[src/rtl/imem_loader.sv]
// Loads a program into instruction memory from a byte stream: count byte, 2N
// instruction bytes (high byte first), then an XOR checksum byte.
module imem_loader #(
  parameter int ADDR_WIDTH = 8,
  parameter int INSTR_WIDTH = 16,
  parameter logic [ADDR_WIDTH-1:0] BASE_ADDR = '0
) (
  input  logic                   clk,
  input  logic                   reset,
  input  logic                   start,
  input  logic [7:0]             rx_data,
  input  logic                   rx_valid,
  output logic                   rx_ready,
  output logic                   imem_we,
  output logic [ADDR_WIDTH-1:0]  imem_addr,
  output logic [INSTR_WIDTH-1:0] imem_wdata,
  output logic                   cpu_hold,
  output logic                   busy,
  output logic                   done,
  output logic                   chk_err,
  output logic [8:0]             words_loaded
);

  typedef enum logic [2:0] {
    S_IDLE, S_COUNT, S_HI, S_LO, S_WRITE, S_CHECK, S_DONE
  } state_t;

  state_t state, next_state;

  logic [7:0]             count_q;
  logic [7:0]             idx_q;
  logic [7:0]             hi_q;
  logic [7:0]             xor_q;
  logic [ADDR_WIDTH-1:0]  addr_q;
  logic [INSTR_WIDTH-1:0] wdata_q;
  logic                   xfer;

  assign xfer = rx_valid && rx_ready;

  always_comb begin
    next_state = state;
    rx_ready   = 1'b0;
    case (state)
      S_IDLE: begin
        if (start) next_state = S_COUNT;
      end
      S_COUNT: begin
        rx_ready = 1'b1;
        if (xfer) next_state = (rx_data == 8'd0) ? S_CHECK : S_HI;
      end
      S_HI: begin
        rx_ready = 1'b1;
        if (xfer) next_state = S_LO;
      end
      S_LO: begin
        rx_ready = 1'b1;
        if (xfer) next_state = S_WRITE;
      end
      S_WRITE: begin
        next_state = (idx_q + 8'd1 == count_q) ? S_CHECK : S_HI;
      end
      S_CHECK: begin
        rx_ready = 1'b1;
        if (xfer) next_state = S_DONE;
      end
      S_DONE: begin
        next_state = S_IDLE;
      end
      default: next_state = S_IDLE;
    endcase
  end

  always_ff @(posedge clk) begin
    if (reset) state <= S_IDLE;
    else       state <= next_state;
  end

  // Write address/data are captured on the LO byte so they are stable during
  // WRITE and keep their last value afterwards.
  always_ff @(posedge clk) begin
    if (reset) begin
      count_q      <= '0;
      idx_q        <= '0;
      hi_q         <= '0;
      xor_q        <= '0;
      addr_q       <= '0;
      wdata_q      <= '0;
      chk_err      <= 1'b0;
      words_loaded <= '0;
    end else begin
      case (state)
        S_IDLE: begin
          if (start) begin
            chk_err      <= 1'b0;
            words_loaded <= '0;
            xor_q        <= '0;
            idx_q        <= '0;
          end
        end
        S_COUNT: begin
          if (xfer) count_q <= rx_data;
        end
        S_HI: begin
          if (xfer) begin
            hi_q  <= rx_data;
            xor_q <= xor_q ^ rx_data;
          end
        end
        S_LO: begin
          if (xfer) begin
            wdata_q <= {hi_q, rx_data};
            addr_q  <= BASE_ADDR + ADDR_WIDTH'(idx_q);
            xor_q   <= xor_q ^ rx_data;
          end
        end
        S_WRITE: begin
          idx_q        <= idx_q + 8'd1;
          words_loaded <= words_loaded + 9'd1;
        end
        S_CHECK: begin
          if (xfer) chk_err <= (rx_data != xor_q);
        end
        default: ;
      endcase
    end
  end

  assign imem_we    = (state == S_WRITE);
  assign imem_addr  = addr_q;
  assign imem_wdata = wdata_q;
  assign cpu_hold   = (state != S_IDLE);
  assign busy       = (state != S_IDLE);
  assign done       = (state == S_DONE);

endmodule
[config.mk]
export PLATFORM = ihp-sg13g2
export DESIGN_NAME = imem_loader
export DESIGN_NICKNAME = d
export VERILOG_FILES = /design/src/rtl/imem_loader.sv
export SDC_FILE = /design/constraint.sdc
export NUM_CORES = 1
export LEC_CHECK = 0
export BUFFER_PORTS_ARGS = -buffer_cell sg13g2_buf_2
export CAP_MARGIN = 10
export CORE_MARGIN = 20
export CORE_UTILIZATION = 62
export DETAILED_ROUTE_END_ITERATION = 7
export PLACE_DENSITY = 0.87
export SYNTH_ARGS = -nofsm -noshare
export SYNTH_HDL_FRONTEND = slang
export SYNTH_SLANG_ARGS = --single-unit
[constraint.sdc]
create_clock -name clk -period 1.8 [get_ports clk]
set_clock_uncertainty 0.05 [all_clocks]
set_input_delay 0.18 -clock clk [delete_from_list [all_inputs] [get_ports clk]]
set_output_delay 0.18 -clock clk [all_outputs]
set_load 0.03 [all_outputs]
==> run metrics <==
outcome complete, but fails checks; failing checks fanout limit; Detailed Route Iter0 Violations 134; area share of the largest cell type after synthesis 0.518; share of cells above drive strength 1 0.132; root buffer cell buf_4; post-synth top area cell dfrbpq_1; Tap Cells 0; Crit Path Max Fanout 8; Antenna Cells 0; routed len/inst approximately 22 um; Reg area 3380 um2; fill count 449; Slowest-stage cell, CP dfrbpq_1; antenna violations before repair 0; Antenna Violating Nets Remaining 0; Cell Rows 26; Req. time, crit path about 1.6 ns; grt total ovfl 0; clock buffer depth 2; Die Ht ~140 um; count of cell types in the netlist 32; Pwr Density approximately 450 nW/um2; die width 143 um; number of global-route vias before repair 3171; synth warn 1; largest net degree at the start of global routing 17; Sink Count 69; placer congestion estimate slightly below 0.5; synthesis-stage register bit count 69; unrepaired setup endpoints after global routing false; Cell Chain, Critical Path nor2_1 > nand2_1 > inv_1 > buf_2; sum of negative setup slack 0 ns; Initial DRT Pass Iterations 4; buffers added on ports 50; fin util 0.789; detailed-placement wirelength estimate 9320 um; Hold Fails Final Rpt 0; Netlist Area Pre-Place 6520 um2; Area contributors post-synth dfrbpq_1 52%, nand2_1 9.5%, a21oi_1 8.2%, nor2_1 3.8%, xnor2_1 3.1%; mean post-synth cell area 15.9 um2; P&R area growth vs syn 21.5%; Synth Flop Type dfrbpq_1; total CTS buffers 17; period utilization 0.886; first-pass GRT wire length 19300 um; Vias 3197; drt total wl 12100 um; Worst Path Arrival 1.36 ns; Max-Cap Viols 0; Setup Buffers After CTS 0; Leakage roughly 170 nW; DR vias/cell 5.69; I/O pin count 51; Worst Tran Pin Value 0.328 ns; die area between 20000 and 25000 um2; Max H-tree Level 4; GRT Util Overall 0.0844; Layout Nets 565; crit-path max cell delay 0.24 ns; HP Class primary input to flip-flop; post-synthesis sequential area ratio 0.518; effective utilization at floorplan 0.649; Post-CTS Hold Fix Bufs 1; # resized after CTS 0; WS Path Type flip-flop to output port; fin crit period 1.59 ns; max-fanout violation count 1; fmax 0.627 GHz; cell family with most CP delay simple AND/OR/NAND/NOR gates; Clock Latency Late Sink ~0.33 ns; Rel. slew slack 0.869; CP Launch Type flip-flop; Final setup viols 0; peak supply drop 6990 uV; Worst-path clk slew 0.03 ns; DR DRC count 0; core area 10000 um2; CP Capture Type output port; CTS tree done; CP bufs+invs 2; Syn Inst Count about 400; area of the multi-input gates about 2900 um2; max-slew violations 0
==> logic make-up after synthesis <==
family | share of synthesized area
flip-flops | 0.518
buffers and inverters | 0.0392
AO/OA/AOI/OAI | 0.132
other | 0.00111
XOR/XNOR | 0.0534
AND/OR/NAND/NOR | 0.256
==> final timing paths <==
| check | from | to | slack (ns) | cells past startpoint |
|---|---|---|---|---|
| worst max-delay path | state[0] | imem_we | 0.21 | 4 |
| worst min-delay path | rx_data[2] | count_q[2] | 0.03 | 3 |
| worst max register to register | state[1] | imem_wdata[4] | 0.39 | 7 |
| worst min register to register | imem_wdata[1] | imem_wdata[1] | 0.25 | 2 |
==> cell usage after synthesis, types with 3 or more instances <==
library cell / n
a21oi_1: 59
a221oi_1: 4
a22oi_1: 5
and2_1: 3
buf_1: 14
buf_2: 6
dfrbpq_1: 69
inv_1: 7
nand2_1: 85
nand2b_1: 15
nand3_1: 6
nand3b_1: 9
nand4_1: 8
nor2_1: 34
nor2_2: 3
nor2b_1: 8
nor3_1: 9
nor4_1: 3
o21ai_1: 21
or2_1: 3
xnor2_1: 14
xor2_1: 10
==> routing by layer <==
layer	global-route usage	routed length [um]	vias to the layer above
Metal1	-	-	1662
Metal2	0.225	6580	1424
Metal3	0.125	4960	111
Metal4	0	550	0
Metal5	0	0	-
==> sequential cells by signal, indices dropped and copies added, names as in the netlist <==
signal	count
imem_wdata	16
imem_addr	8
hi_q	8
count_q	8
chk_err	1
idx_q	8
xor_q	8
words_loaded	9
state	3
==> layout by cell type, fill, tap and decap left out, types with 10 or more instances in the layout <==
| master | n |
|---|---|
| o21ai_1 | 21 |
| tiehi | 69 |
| xor2_1 | 10 |
| nand2b_1 | 15 |
| buf_1 | 28 |
| xnor2_1 | 14 |
| buf_2 | 50 |
| dfrbpq_1 | 69 |
| nor2_1 | 34 |
| buf_8 | 16 |
| inv_1 | 18 |
| a21oi_1 | 59 |
| nand2_1 | 85 |
==> layout make-up <==
cell class,count,share of cell area
sequential,69,0.427
multi-input combinational,310,0.363
timing repair buffer,79,0.0850
tie,69,0.0632
clock buffer,17,0.0495
clock inverter,11,0.00756
inverter,7,0.00481
==> report_power, final <==
group | total, mW | internal (mW) | switching [mW]
sequential | 2.15 | 2.13 | 0.0218
clock | 1.12 | 0.687 | 0.434
combinational | 0.295 | 0.0980 | 0.197
==> stage by stage <==
step	worst slack, ns	hold slack [ns]	power [mW]	instance area, um2	std cells
after floorplan	0.665	0.223	2.38	7020	478
after global placement	0.476	0.237	2.45	7460	533
after detailed placement	0.417	0.239	2.46	7460	533
after CTS	0.205	0.0190	3.59	7920	562
after global routing	0.0879	0.0186	3.68	7920	562
final	0.206	0.0323	3.57	7920	562
==> worst min-delay path, stage by stage <==
cell	delay (ns)
buf_2	0.10
nand2_1	0.05
a21oi_1	0.05
(Power assumes the default switching activity.)
